--- src/rtl/traffic_pkg.sv ---
// rtl/traffic_pkg.sv - shared types and constants for the junction lamp logic
//
// Purpose: lane-count constants and the lamp sequencer state encoding,
// shared by lane_light_driver and lane_decoder.
// Ports: none (package).
package traffic_pkg;

  localparam int NUM_LANES = 4;
  localparam int LANE_W    = 2;

  typedef enum logic [1:0] {
    IDLE    = 2'd0,
    ALL_RED = 2'd1,
    GREEN   = 2'd2,
    YELLOW  = 2'd3
  } state_t;

endpackage

--- src/rtl/lane_decoder.sv ---
// rtl/lane_decoder.sv - combinational lane index to one-hot lamp mask
//
// Purpose: turns a lane index into a one-hot mask used for both the green
// and the yellow lamp vectors.
// Ports:
//   lane    in  LANE_W     lane index
//   onehot  out NUM_LANES  bit[lane] set, all others clear
module lane_decoder
  import traffic_pkg::*;
(
  input  logic [LANE_W-1:0]    lane,
  output logic [NUM_LANES-1:0] onehot
);

  always_comb begin
    onehot       = '0;
    onehot[lane] = 1'b1;
  end

endmodule

--- src/rtl/lane_light_driver.sv ---
// rtl/lane_light_driver.sv - 4-lane red/yellow/green lamp sequencer
//
// Purpose: follows the requested lane index from the lane counter and
// drives per-lane lamps, inserting a yellow phase on the outgoing lane and
// an all-red clearance before the next green. Both phases are timed in
// tick pulses.
// Ports:
//   clk          in   system clock
//   rst_n        in   asynchronous active-low reset
//   tick         in   one-cycle 1 s enable pulse
//   lights_en    in   1 = sequence normally, 0 = force all-red idle
//   lane_sel     in   requested green lane, 0..3
//   red          out  per-lane red lamp (bit i = lane i)
//   yellow       out  per-lane yellow lamp
//   green        out  per-lane green lamp
//   active_lane  out  lane currently or most recently granted green
//   busy         out  high while in YELLOW or ALL_RED
module lane_light_driver
  import traffic_pkg::*;
#(
  parameter int YELLOW_TICKS  = 3,
  parameter int ALL_RED_TICKS = 2,
  parameter int CNT_W         = 4
) (
  input  logic                 clk,
  input  logic                 rst_n,
  input  logic                 tick,
  input  logic                 lights_en,
  input  logic [LANE_W-1:0]    lane_sel,
  output logic [NUM_LANES-1:0] red,
  output logic [NUM_LANES-1:0] yellow,
  output logic [NUM_LANES-1:0] green,
  output logic [LANE_W-1:0]    active_lane,
  output logic                 busy
);

  localparam logic [CNT_W-1:0] YELLOW_LAST  = CNT_W'(YELLOW_TICKS - 1);
  localparam logic [CNT_W-1:0] ALL_RED_LAST = CNT_W'(ALL_RED_TICKS - 1);

  state_t                 state_q;
  state_t                 state_d;
  logic [CNT_W-1:0]       cnt_q;
  logic [CNT_W-1:0]       cnt_d;
  logic [LANE_W-1:0]      lane_d;
  logic [NUM_LANES-1:0]   lane_mask;
  logic [NUM_LANES-1:0]   red_d;
  logic [NUM_LANES-1:0]   yellow_d;
  logic [NUM_LANES-1:0]   green_d;
  logic                   busy_d;

  // Next-state logic. lights_en low overrides every state; active_lane
  // only changes at the ALL_RED exit, so it holds through IDLE.
  always_comb begin
    state_d = state_q;
    cnt_d   = cnt_q;
    lane_d  = active_lane;
    if (!lights_en) begin
      state_d = IDLE;
      cnt_d   = '0;
    end else begin
      case (state_q)
        IDLE: begin
          // A tick in the enabling cycle is deliberately not counted.
          state_d = ALL_RED;
          cnt_d   = '0;
        end
        ALL_RED: begin
          if (tick) begin
            if (cnt_q == ALL_RED_LAST) begin
              state_d = GREEN;
              cnt_d   = '0;
              lane_d  = lane_sel;
            end else begin
              cnt_d = cnt_q + 1'b1;
            end
          end
        end
        GREEN: begin
          cnt_d = '0;
          if (lane_sel != active_lane) begin
            state_d = YELLOW;
          end
        end
        YELLOW: begin
          // lane_sel is ignored here; the transition always runs to the end.
          if (tick) begin
            if (cnt_q == YELLOW_LAST) begin
              state_d = ALL_RED;
              cnt_d   = '0;
            end else begin
              cnt_d = cnt_q + 1'b1;
            end
          end
        end
        default: begin
          state_d = IDLE;
          cnt_d   = '0;
        end
      endcase
    end
  end

  lane_decoder u_lane_decoder (
    .lane   (lane_d),
    .onehot (lane_mask)
  );

  // Lamps are decoded from the next state so the registered outputs show the
  // new state in the cycle right after the transition condition.
  always_comb begin
    green_d  = (state_d == GREEN)  ? lane_mask : '0;
    yellow_d = (state_d == YELLOW) ? lane_mask : '0;
    red_d    = ~(green_d | yellow_d);
    busy_d   = (state_d == YELLOW) || (state_d == ALL_RED);
  end

  always_ff @(posedge clk or negedge rst_n) begin
    if (!rst_n) begin
      state_q     <= IDLE;
      cnt_q       <= '0;
      active_lane <= '0;
      red         <= '1;
      yellow      <= '0;
      green       <= '0;
      busy        <= 1'b0;
    end else begin
      state_q     <= state_d;
      cnt_q       <= cnt_d;
      active_lane <= lane_d;
      red         <= red_d;
      yellow      <= yellow_d;
      green       <= green_d;
      busy        <= busy_d;
    end
  end

endmodule

--- config.mk ---
export PLATFORM = asap7
export DESIGN_NAME = lane_light_driver
export DESIGN_NICKNAME = d
export VERILOG_FILES = /design/src/rtl/traffic_pkg.sv /design/src/rtl/lane_decoder.sv /design/src/rtl/lane_light_driver.sv
export SDC_FILE = /design/constraint.sdc
export NUM_CORES = 1
export LEC_CHECK = 0
export ABC_AREA = 1
export CORE_ASPECT_RATIO = 2
export CORE_UTILIZATION = 56
export CORNER = WC
export CTS_CLUSTER_DIAMETER = 30
export DETAILED_ROUTE_END_ITERATION = 6
export DONT_BUFFER_PORTS = 1
export GPL_ROUTABILITY_DRIVEN = 0
export GPL_TIMING_DRIVEN = 0
export PLACE_DENSITY = 0.77
export SLEW_MARGIN = 20
export SYNTH_ARGS = -nofsm -noshare
export SYNTH_HDL_FRONTEND = slang
export SYNTH_SLANG_ARGS = --single-unit
--- constraint.sdc ---
# times in ps, capacitances in fF
create_clock -name clk -period 384 [get_ports clk]
set_input_delay 0 -clock clk [delete_from_list [all_inputs] [get_ports clk]]
set_output_delay 0 -clock clk [all_outputs]
set_load 0.5 [all_outputs]
==> results.json, run 1 <==
{
  "run_status": "finished, final reports clean",
  "antennaDiodeCount": 0,
  "portBuffers": 0,
  "first_global_vias": 1182,
  "commonest_non_fill_non_tap_cells_in_the_layout": "BUFx2_ASAP7_75t_R (22), DFFASRHQNx1_ASAP7_75t_R (20), TIEHIx1_ASAP7_75t_R (20), INVx1_ASAP7_75t_R (19), NAND2x1_ASAP7_75t_R (13)",
  "grt_overflow_total": 0,
  "core-area_um2": 33.2,
  "numCtsBuffers": 3,
  "share_of_yosys_cell_area_claimed_by_the_top_area_cell_type_pct": 39.6,
  "maxClockFrequency_mhz": 2660,
  "fin_setup_tns_ps": 0,
  "cts.root.buffer_cell": "BUFx2_ASAP7_75t_R",
  "crit_path_start_kind": "flop",
  "critical_path.cell_chain": "INVx3 -> NOR2x2 -> NAND2x2 -> NOR2x2 -> NAND3x1 -> NAND2x2 -> NAND3x1",
  "worst-path-max-fanout": 6,
  "layout_worst_path_cycle_share_pct": 98.0,
  "floorplan.io_pins": 21,
  "crit_buf_inv": 1,
  "synth_seq_cells": 20,
  "synthesis.area_per_instance_um2": 0.154,
  "finish.net_count": 177,
  "grt_first_pass_wirelength_um": 486,
  "cells_after_synthesis": 124,
  "vdd_drop_max_mv": 1.63,
  "cts_htree_levels": 1,
  "clock_sink_count": 20,
  "die_width_um": 6.13,
  "syn_area_um2": 19.1,
  "filler_cell_count": 183,
  "design.die.area_um2": 63.0,
  "die_y_um": 10.3,
  "max_cap_viol_count": 0,
  "timing.critical_path.to_type": "flop",
  "clk_latency_ps": 71,
  "final_core_utilization_pct": 72.0,
  "rsz_0062_raised_after_global_routing": "yes",
  "post_route_cells_drive_above_1_share_pct": 35.9,
  "ctsLongestPathBuffers": 2,
  "cts_resized": 0,
  "via_per_inst": 4.83,
  "worst_ep_arrival_time_ps": 423,
  "power_density_nw_per_um2": 3720,
  "ys_seq_area_share_pct": 39.6,
  "register_area_um2": 7.58,
  "report.final.setup_viol": 0,
  "finalWorstPathRequiredPeriod_ps": 377,
  "aggregate_global_route_resource_usage_pct": 6.22,
  "first_iter_violations": 5,
  "pin_count_of_the_biggest_net_entering_global_routing": 21,
  "synthTopCellsByArea": "DFFASRHQNx1_ASAP7_75t_R (40%), NAND2x2_ASAP7_75t_R (7.6%), NOR3x1_ASAP7_75t_R (7.5%)",
  "worst_ep_required_time_ps": 430,
  "timing_worst_slew_pin_value_ps": 136,
  "ant_nets": 0,
  "slew_viol_final": 0,
  "routedWlPerCell_um": 1.28,
  "multiInputGateArea_um2": 9.86,
  "rows": 30,
  "remaining_drc_errors": 0,
  "cts_tree": "done",
  "detailedPlacementHpwl_um": 234,
  "synth.distinct_cells": 27,
  "crit_family": "simple AND/OR/NAND/NOR gates",
  "detailedRoute.firstPassIterationCount": 3,
  "timing.setup.critical_path_class": "flop to flop",
  "finClkSkew_ps": 7.76,
  "min_path_type": "input port to async pin",
  "totalWireLength_um": 294,
  "slew_hr_pct": 57.6,
  "timing.critical_path.slowest_stage_cell": "DFFASRHQNx1_ASAP7_75t_R",
  "timing_hold_violations_final": 0,
  "initial_core_util_pct": 57.6,
  "worst_setup_hold_path_clk_slew_ps": 57,
  "worst_path_largest_cell_delay_ps": 122,
  "signed_area_change_from_the_synthesized_netlist_to_the_final_layout_pct": 25.1,
  "synth-warning-count": 1,
  "mostFrequentLayoutCell": "BUFx2_ASAP7_75t_R",
  "p_leak_uw": 0.221,
  "yosys.area.top_type": "DFFASRHQNx1_ASAP7_75t_R",
  "detailroute.via_count": 1112
}
## cell usage after synthesis
cell type and instances:
OAI21x1_ASAP7_75t_R 6, NAND2x2_ASAP7_75t_R 10, OA211x2_ASAP7_75t_R 2, BUFx3_ASAP7_75t_R 1
XNOR2x2_ASAP7_75t_R 1, INVx4_ASAP7_75t_R 1, TIEHIx1_ASAP7_75t_R 1, OA21x2_ASAP7_75t_R 1
INVx5_ASAP7_75t_R 1, INVx1_ASAP7_75t_R 19, NOR3x2_ASAP7_75t_R 1, INVx3_ASAP7_75t_R 3
NAND3x2_ASAP7_75t_R 3, NOR2x2_ASAP7_75t_R 4, BUFx6f_ASAP7_75t_R 1, OR3x1_ASAP7_75t_R 1
AND3x1_ASAP7_75t_R 2, AND2x2_ASAP7_75t_R 2, AOI21x1_ASAP7_75t_R 1, BUFx2_ASAP7_75t_R 1
DFFASRHQNx1_ASAP7_75t_R 20, NAND3x1_ASAP7_75t_R 8, NAND2x1_ASAP7_75t_R 13, INVx6_ASAP7_75t_R 1
NOR2x1_ASAP7_75t_R 10, NOR3x1_ASAP7_75t_R 9, XOR2x2_ASAP7_75t_R 1
## area by class of cell
class	count	share of cell area, %
Sequential cell	20	31.7
Timing Repair Buffer	23	8.04
Tie cell	20	3.65
Clock buffer	3	0.914
Inverter	25	5.66
Buffer	3	1.28
Clock inverter	1	0.305
Tap cell	60	7.31
Multi-Input combinational cell	75	41.2
## per-stage QoR
stage	instance area, um^2	hold slack (ps)	power (uW)	std cells	setup slack [ps]
2_1_floorplan	20.0	-42.8	60.6	143	1.69
3_3_place_gp	21.7	-39.8	62.6	203	-22.1
3_5_place_dp	21.7	-40.1	63.2	203	-30.9
4_1_cts	23.5	6.96	89.2	225	4.12
5_1_grt	23.9	8.61	91.8	230	-5.15
6_report	23.9	5.88	89.0	230	7.50
## cell families (layout without fill, tap and decap cells)
family                 count (synthesis)  count (layout)  synth area share [%]
AND/OR/NAND/NOR                       63              63                  43.8
XOR/XNOR                               2               2                  1.68
other                                  1              20                 0.228
flip-flops                            20              20                  39.6
AO/OA/AOI/OAI                         10              10                  6.02
buffers and inverters                 28              55                  8.68
## final timing paths
check,start,endpoint,slack (ps),depth (start not counted)
max,cnt_q[1]$_DFFE_PN0P_,red[1]$_DFF_PN1_,7,7
min,rst_n,green[1]$_DFF_PN0_,6,4
max reg2reg,cnt_q[1]$_DFFE_PN0P_,red[1]$_DFF_PN1_,7,7
min reg2reg,cnt_q[3]$_DFFE_PN0P_,cnt_q[3]$_DFFE_PN0P_,137,3
max in group asynchronous,rst_n,red[1]$_DFF_PN1_,300,4
min in group clk,lights_en,active_lane[0]$_DFF_PN0_,10,4
## per-layer routing
metal | routed length [um] | global-route usage, %
M5 | 13 | 2.77
M6 | 0 | 0
M2 | 80 | 9.87
M3 | 181 | 15.0
M4 | 19 | 1.83
M7 | 0 | 0
## timing repair
item / in CTS / in global routing
hold buffers: 12 / 0
pin swaps: 0 / 6
hold endpoints to repair: 40 / 0
setup buffers: 6 / 5
setup endpoints to repair: 14 / 11
## worst reg2reg max path: stages, from the launching register on
cell and delay, ps:
DFFASRHQNx1_ASAP7_75t_R 122, INVx3_ASAP7_75t_R 25, NOR2x2_ASAP7_75t_R 20, NAND2x2_ASAP7_75t_R 30
NOR2x2_ASAP7_75t_R 39, NAND3x1_ASAP7_75t_R 48, NAND2x2_ASAP7_75t_R 38, NAND3x1_ASAP7_75t_R 33
## flip-flops by register name (all words and copies together) (netlist names)
name,flops
active_lane,2
cnt_q,4
green,4
red,4
state_q,2
yellow,4
## power by group
part	switching, uW	total (uW)	internal, uW	leakage [uW]
clock	15.4	22.6	7.22	0.00389
sequential	2.26	35.5	33.2	0.0426
combinational	21.6	30.9	9.09	0.175
No activity file was read; power rests on OpenSTA's default activity.
==> inputs of run 2 (changes only) <==
- CORE_UTILIZATION: 56 -> 31
- PLACE_DENSITY: 0.77 -> 0.53
==> run 2 against run 1 <==
  * Design area is 2.1% higher
  * Cell count is 7.0% higher
  * Utilization is 31 points lower
  * Non-clock buffer count is 4 lower
  * Clock power is 43% higher
  * Critical path type unchanged
  * Critical endpoint is now active_lane[1]$_DFF_PN0_
  * Highest routed layer unchanged
==> results.json, run 2 (synthesis gave the netlist of run 1 again) <==
{
  "design_power_total_uw": 99.1,
  "die_y_um": 13.1,
  "worst_path_largest_cell_delay_ps": 118,
  "worst_ep_required_time_ps": 434,
  "ant_nets": 0,
  "timing.critical_path.to_type": "flop",
  "crit_family": "simple AND/OR/NAND/NOR gates",
  "routedWlPerCell_um": 1.28,
  "ctsLongestPathBuffers": 2,
  "final_cell_area_um2": 24.5,
  "clock_sink_count": 20,
  "floorplan.io_pins": 21,
  "clk_latency_ps": 74,
  "dr_top_layer": "M5",
  "vdd_drop_max_mv": 2.99,
  "totalWireLength_um": 316,
  "finish.net_count": 173,
  "critical_path.cell_chain": "BUFx3 -> NAND2x2 -> NOR2x2 -> NAND2x2 -> OAI21x1 -> NAND2x2 -> BUFx3",
  "portBuffers": 0,
  "critical_path.most_common_cell": "NAND2x2_ASAP7_75t_R",
  "slew_hr_pct": 56.2,
  "cts.root.buffer_cell": "BUFx4_ASAP7_75t_R",
  "initial_core_util_pct": 32.2,
  "worst_ep_arrival_time_ps": 428,
  "stdcell_count": 246,
  "slew_viol_final": 0,
  "die_width_um": 7.56,
  "remaining_drc_errors": 0,
  "timing_hold_violations_final": 0,
  "commonest_non_fill_non_tap_cells_in_the_layout": "DFFASRHQNx1_ASAP7_75t_R (20), TIEHIx1_ASAP7_75t_R (20), INVx1_ASAP7_75t_R (19), NAND2x1_ASAP7_75t_R (13), BUFx2_ASAP7_75t_R (13)",
  "finalWorstPathRequiredPeriod_ps": 378,
  "grt_first_pass_wirelength_um": 539,
  "numCtsBuffers": 3,
  "finClkSkew_ps": 4.50,
  "dr_wl_m3_um": 200,
  "worst_setup_hold_path_clk_slew_ps": 34,
  "layout_worst_path_cycle_share_pct": 98.4,
  "timing.setup.critical_path_class": "flop to flop",
  "min_path_type": "input port to flop",
  "signed_area_change_from_the_synthesized_netlist_to_the_final_layout_pct": 27.7,
  "cts_htree_levels": 1,
  "cts_tree": "done",
  "fin_hold_ws_ps": 7.15,
  "power_density_nw_per_um2": 4050,
  "detailedRoute.firstPassIterationCount": 2,
  "core-area_um2": 59.5,
  "first_iter_violations": 24,
  "post_route_cells_drive_above_1_share_pct": 34.3,
  "maxClockFrequency_mhz": 2650,
  "report.final.setup_viol": 0,
  "p_leak_uw": 0.220,
  "max_cap_viol_count": 0,
  "grt_overflow_total": 0,
  "m4_length_um": 13,
  "antennaDiodeCount": 0,
  "place_area_um2": 22.3,
  "pin_count_of_the_biggest_net_entering_global_routing": 21,
  "timing.critical_path.slowest_stage_cell": "DFFASRHQNx1_ASAP7_75t_R",
  "wirelength_m2_um": 93,
  "fin_setup_tns_ps": 0,
  "run_status": "finished, final reports clean",
  "design.die.area_um2": 99.1,
  "rows": 40,
  "crit_path_start_kind": "flop",
  "detailedPlacementHpwl_um": 262,
  "rsz_0062_raised_after_global_routing": "yes",
  "crit_buf_inv": 2,
  "worst-path-max-fanout": 7,
  "placed_cells": 223,
  "detailroute.via_count": 1072,
  "first_global_vias": 1145,
  "via_per_inst": 4.36,
  "timing_worst_slew_pin_value_ps": 140,
  "filler_cell_count": 302,
  "aggregate_global_route_resource_usage_pct": 4.19
}
[run 2: what timing repair did]
action                                 CTS  global route
resized for setup                        0             2
setup buffers                            4             3
pin swaps                                0             7
hold buffers                            12             0
setup endpoints to repair               12            12
endpoints found under the hold margin   40             0
[run 2: path summary, 6_finish.rpt]
path	from	to	slack, ps	cells past startpoint
worst max-delay path	cnt_q[1]$_DFFE_PN0P_	active_lane[1]$_DFF_PN0_	6	7
worst min-delay path	lane_sel[1]	red[3]$_DFF_PN1_	7	4
worst max register to register	cnt_q[1]$_DFFE_PN0P_	active_lane[1]$_DFF_PN0_	6	7
worst min register to register	cnt_q[3]$_DFFE_PN0P_	cnt_q[3]$_DFFE_PN0P_	146	3
max in group asynchronous	rst_n	red[0]$_DFF_PN1_	297	4
min in group asynchronous	rst_n	active_lane[1]$_DFF_PN0_	11	4
[run 2: tightest hold or removal path: stages]
cell and delay, ps:
BUFx2_ASAP7_75t_R 31, NAND3x2_ASAP7_75t_R 19, NAND2x2_ASAP7_75t_R 36, NAND3x1_ASAP7_75t_R 20
[run 2: where the power goes]
part | total (uW) | switching [uW] | internal, uW
combinational | 31.2 | 21.7 | 9.32
clock | 32.3 | 14.4 | 17.9
sequential | 35.6 | 2.17 | 33.4
total | 99.1 | 38.3 | 60.6
[run 2: per-stage QoR]
step                worst slack, ps  util [%]
global route                  -7.91      41.1
floorplan                      1.69         -
CTS                            1.66      40.5
global placement              -27.0      37.5
detailed placement            -29.2      37.5
finish                         6.11      41.1
[run 2: layer usage]
metal | global-route usage (%) | vias up
M6 | 0 | 0
M5 | 1.08 | 0
M2 | 6.72 | 584
M4 | 1.28 | 14
M1 | - | 438
M3 | 10.7 | 36
M7 | 0 | -
[run 2: area by class of cell]
class,count,area (um^2),area share [%]
well taps,80,2.33,9.54
inverters,25,1.36,5.55
repair buffers,19,1.66,6.80
plain buffers,3,0.306,1.25
tie cells,20,0.875,3.58
flip-flops and latches,20,7.58,31.0
multi-input cells,75,9.86,40.3
clock buffers,4,0.481,1.97
==> inputs of run 3 (changes only) <==
- CORE_ASPECT_RATIO: 2 -> 1.75
==> run 3 against run 2 <==
  * Clock skew increased by 2.9 ps
  * Count of clock-buffer cells in the layout decreased by 1
  * Design area decreased by 0.89%
  * Flip-flop and latch count unchanged
==> results.json, run 3 (synthesis gave the netlist of run 1 again) <==
{
  "final_cell_area_um2": 24.2,
  "slew_hr_pct": 55.8,
  "core-area_um2": 60.4,
  "pin_count_of_the_biggest_net_entering_global_routing": 21,
  "finClkSkew_ps": 7.44,
  "worst-path-max-fanout": 7,
  "via_per_inst": 4.47,
  "clk_latency_ps": 70,
  "finish.net_count": 176,
  "design_power_total_uw": 88.8,
  "max_cap_viol_count": 0,
  "ctsLongestPathBuffers": 2,
  "minimum_setup_slack_after_placement_ps": -20.7,
  "timing_hold_violations_final": 0,
  "finalWorstPathRequiredPeriod_ps": 376,
  "aggregate_global_route_resource_usage_pct": 4.34,
  "signed_area_change_from_the_synthesized_netlist_to_the_final_layout_pct": 26.6,
  "maxClockFrequency_mhz": 2660,
  "first_global_vias": 1130,
  "die_y_um": 12.4,
  "timing.setup.critical_path_class": "flop to flop",
  "stdcell_count": 245,
  "holdPathEnd": "state_q[1]$_DFF_PN0_",
  "ant_nets": 0,
  "reg2reg_from": "cnt_q[1]$_DFFE_PN0P_",
  "placed_cells": 219,
  "design.die.area_um2": 98.4,
  "floorplan.io_pins": 21,
  "worst_ep_required_time_ps": 425,
  "post_route_cells_drive_above_1_share_pct": 35.5,
  "holdCritStartpoint": "tick",
  "report.final.setup_viol": 0,
  "p_leak_uw": 0.212,
  "die_width_um": 7.94,
  "totalWireLength_um": 309,
  "reg2reg_slack_ps": 8,
  "fin_hold_ws_ps": 5.05,
  "clock_sink_count": 20,
  "setup_ws_ps": 8.28,
  "slew_viol_final": 0,
  "power_density_nw_per_um2": 3660,
  "worst_setup_hold_path_clk_slew_ps": 57,
  "timing.critical_path.to_type": "flop",
  "cts_tree": "done",
  "routedWlPerCell_um": 1.26,
  "first_iter_violations": 3,
  "layout_worst_path_cycle_share_pct": 97.8,
  "timing_worst_slew_pin_value_ps": 141,
  "rsz_0062_raised_after_global_routing": "yes",
  "commonest_non_fill_non_tap_cells_in_the_layout": "BUFx2_ASAP7_75t_R (20), DFFASRHQNx1_ASAP7_75t_R (20), TIEHIx1_ASAP7_75t_R (20), INVx1_ASAP7_75t_R (19), NAND2x1_ASAP7_75t_R (13)",
  "initial_core_util_pct": 31.7,
  "crit_path_start_kind": "flop",
  "ff2ff_path_depth": 7,
  "detailedPlacementHpwl_um": 248,
  "reg2reg_to": "green[0]$_DFF_PN0_",
  "cts_htree_levels": 1,
  "grt_overflow_total": 0,
  "detailedRoute.firstPassIterationCount": 2,
  "place_area_um2": 22.2,
  "grt_first_pass_wirelength_um": 527,
  "cts.root.buffer_cell": "BUFx2_ASAP7_75t_R",
  "rows": 38,
  "numCtsBuffers": 3,
  "detailroute.via_count": 1095,
  "run_status": "finished, final reports clean",
  "vdd_drop_max_mv": 2.19,
  "remaining_drc_errors": 0,
  "cts_resized": 0,
  "worst_ep_arrival_time_ps": 417,
  "timing.hold.worst_path_depth": 4,
  "antennaDiodeCount": 0,
  "filler_cell_count": 313,
  "min_path_type": "input port to flop",
  "portBuffers": 0
}
[run 3: worst max-delay path by stage]
| stage | cells after the start | end | start | slack [ps] |
|---|---|---|---|---|
| after global routing | 7 | green[0]$_DFF_PN0_ | cnt_q[1]$_DFFE_PN0P_ | -4 |
| after floorplan | 6 | red[0]$_DFF_PN1_ | state_q[0]$_DFF_PN0_ | 2 |
| after detailed placement | 6 | red[0]$_DFF_PN1_ | state_q[0]$_DFF_PN0_ | -21 |
| after global placement | 6 | red[0]$_DFF_PN1_ | state_q[0]$_DFF_PN0_ | -21 |
| final | 7 | green[0]$_DFF_PN0_ | cnt_q[1]$_DFFE_PN0P_ | 8 |
| after CTS | 7 | green[1]$_DFF_PN0_ | cnt_q[1]$_DFFE_PN0P_ | 4 |
[run 3: layout make-up]
cell class | count | area, um^2 | area share, %
Clock inverter | 1 | 0.0729 | 0.301
Tie cell | 20 | 0.875 | 3.61
Buffer | 3 | 0.306 | 1.26
Sequential cell | 20 | 7.58 | 31.3
Inverter | 25 | 1.36 | 5.60
Multi-Input combinational cell | 75 | 9.86 | 40.7
Timing Repair Buffer | 22 | 1.75 | 7.22
Clock buffer | 3 | 0.219 | 0.903
Tap cell | 76 | 2.22 | 9.15
[run 3: critical path, stage by stage, from the launching register on]
cell and delay, ps:
DFFASRHQNx1_ASAP7_75t_R 120, BUFx3_ASAP7_75t_R 43, NAND2x2_ASAP7_75t_R 16, NOR2x2_ASAP7_75t_R 27, NAND3x1_ASAP7_75t_R 25, NAND2x2_ASAP7_75t_R 51
NAND2x2_ASAP7_75t_R 36, NOR3x1_ASAP7_75t_R 25
[run 3: metrics by stage]
| stage | utilization, % | setup TNS, ps |
|---|---|---|
| floorplan | - | 0 |
| global placement | 36.7 | -153 |
| detailed placement | 36.7 | -158 |
| CTS | 39.9 | 0 |
| global route | 40.1 | -17.5 |
| finish | 40.1 | 0 |
[run 3: per-layer routing]
| layer | global-route usage [%] | wire (um) |
|---|---|---|
| M3 | 10.1 | 179 |
| M2 | 8.06 | 102 |
| M7 | 0 | 0 |
| M6 | 0 | 0 |
| M5 | 1.50 | 11 |
| M4 | 1.23 | 15 |
[run 3: what timing repair did]
action / 4_1_cts / 5_1_grt
endpoints found under the setup margin: 14 / 12
hold endpoints to repair: 40 / 0
pin swaps: 2 / 4
hold buffers: 12 / 0
setup buffers: 8 / 2
[run 3: power by group]
part | leakage [uW] | total [uW] | internal, uW | switching (uW)
Sequential | 0.0426 | 35.5 | 33.2 | 2.23
Combinational | 0.166 | 30.6 | 9.04 | 21.4
Clock | 0.00389 | 22.7 | 7.25 | 15.5
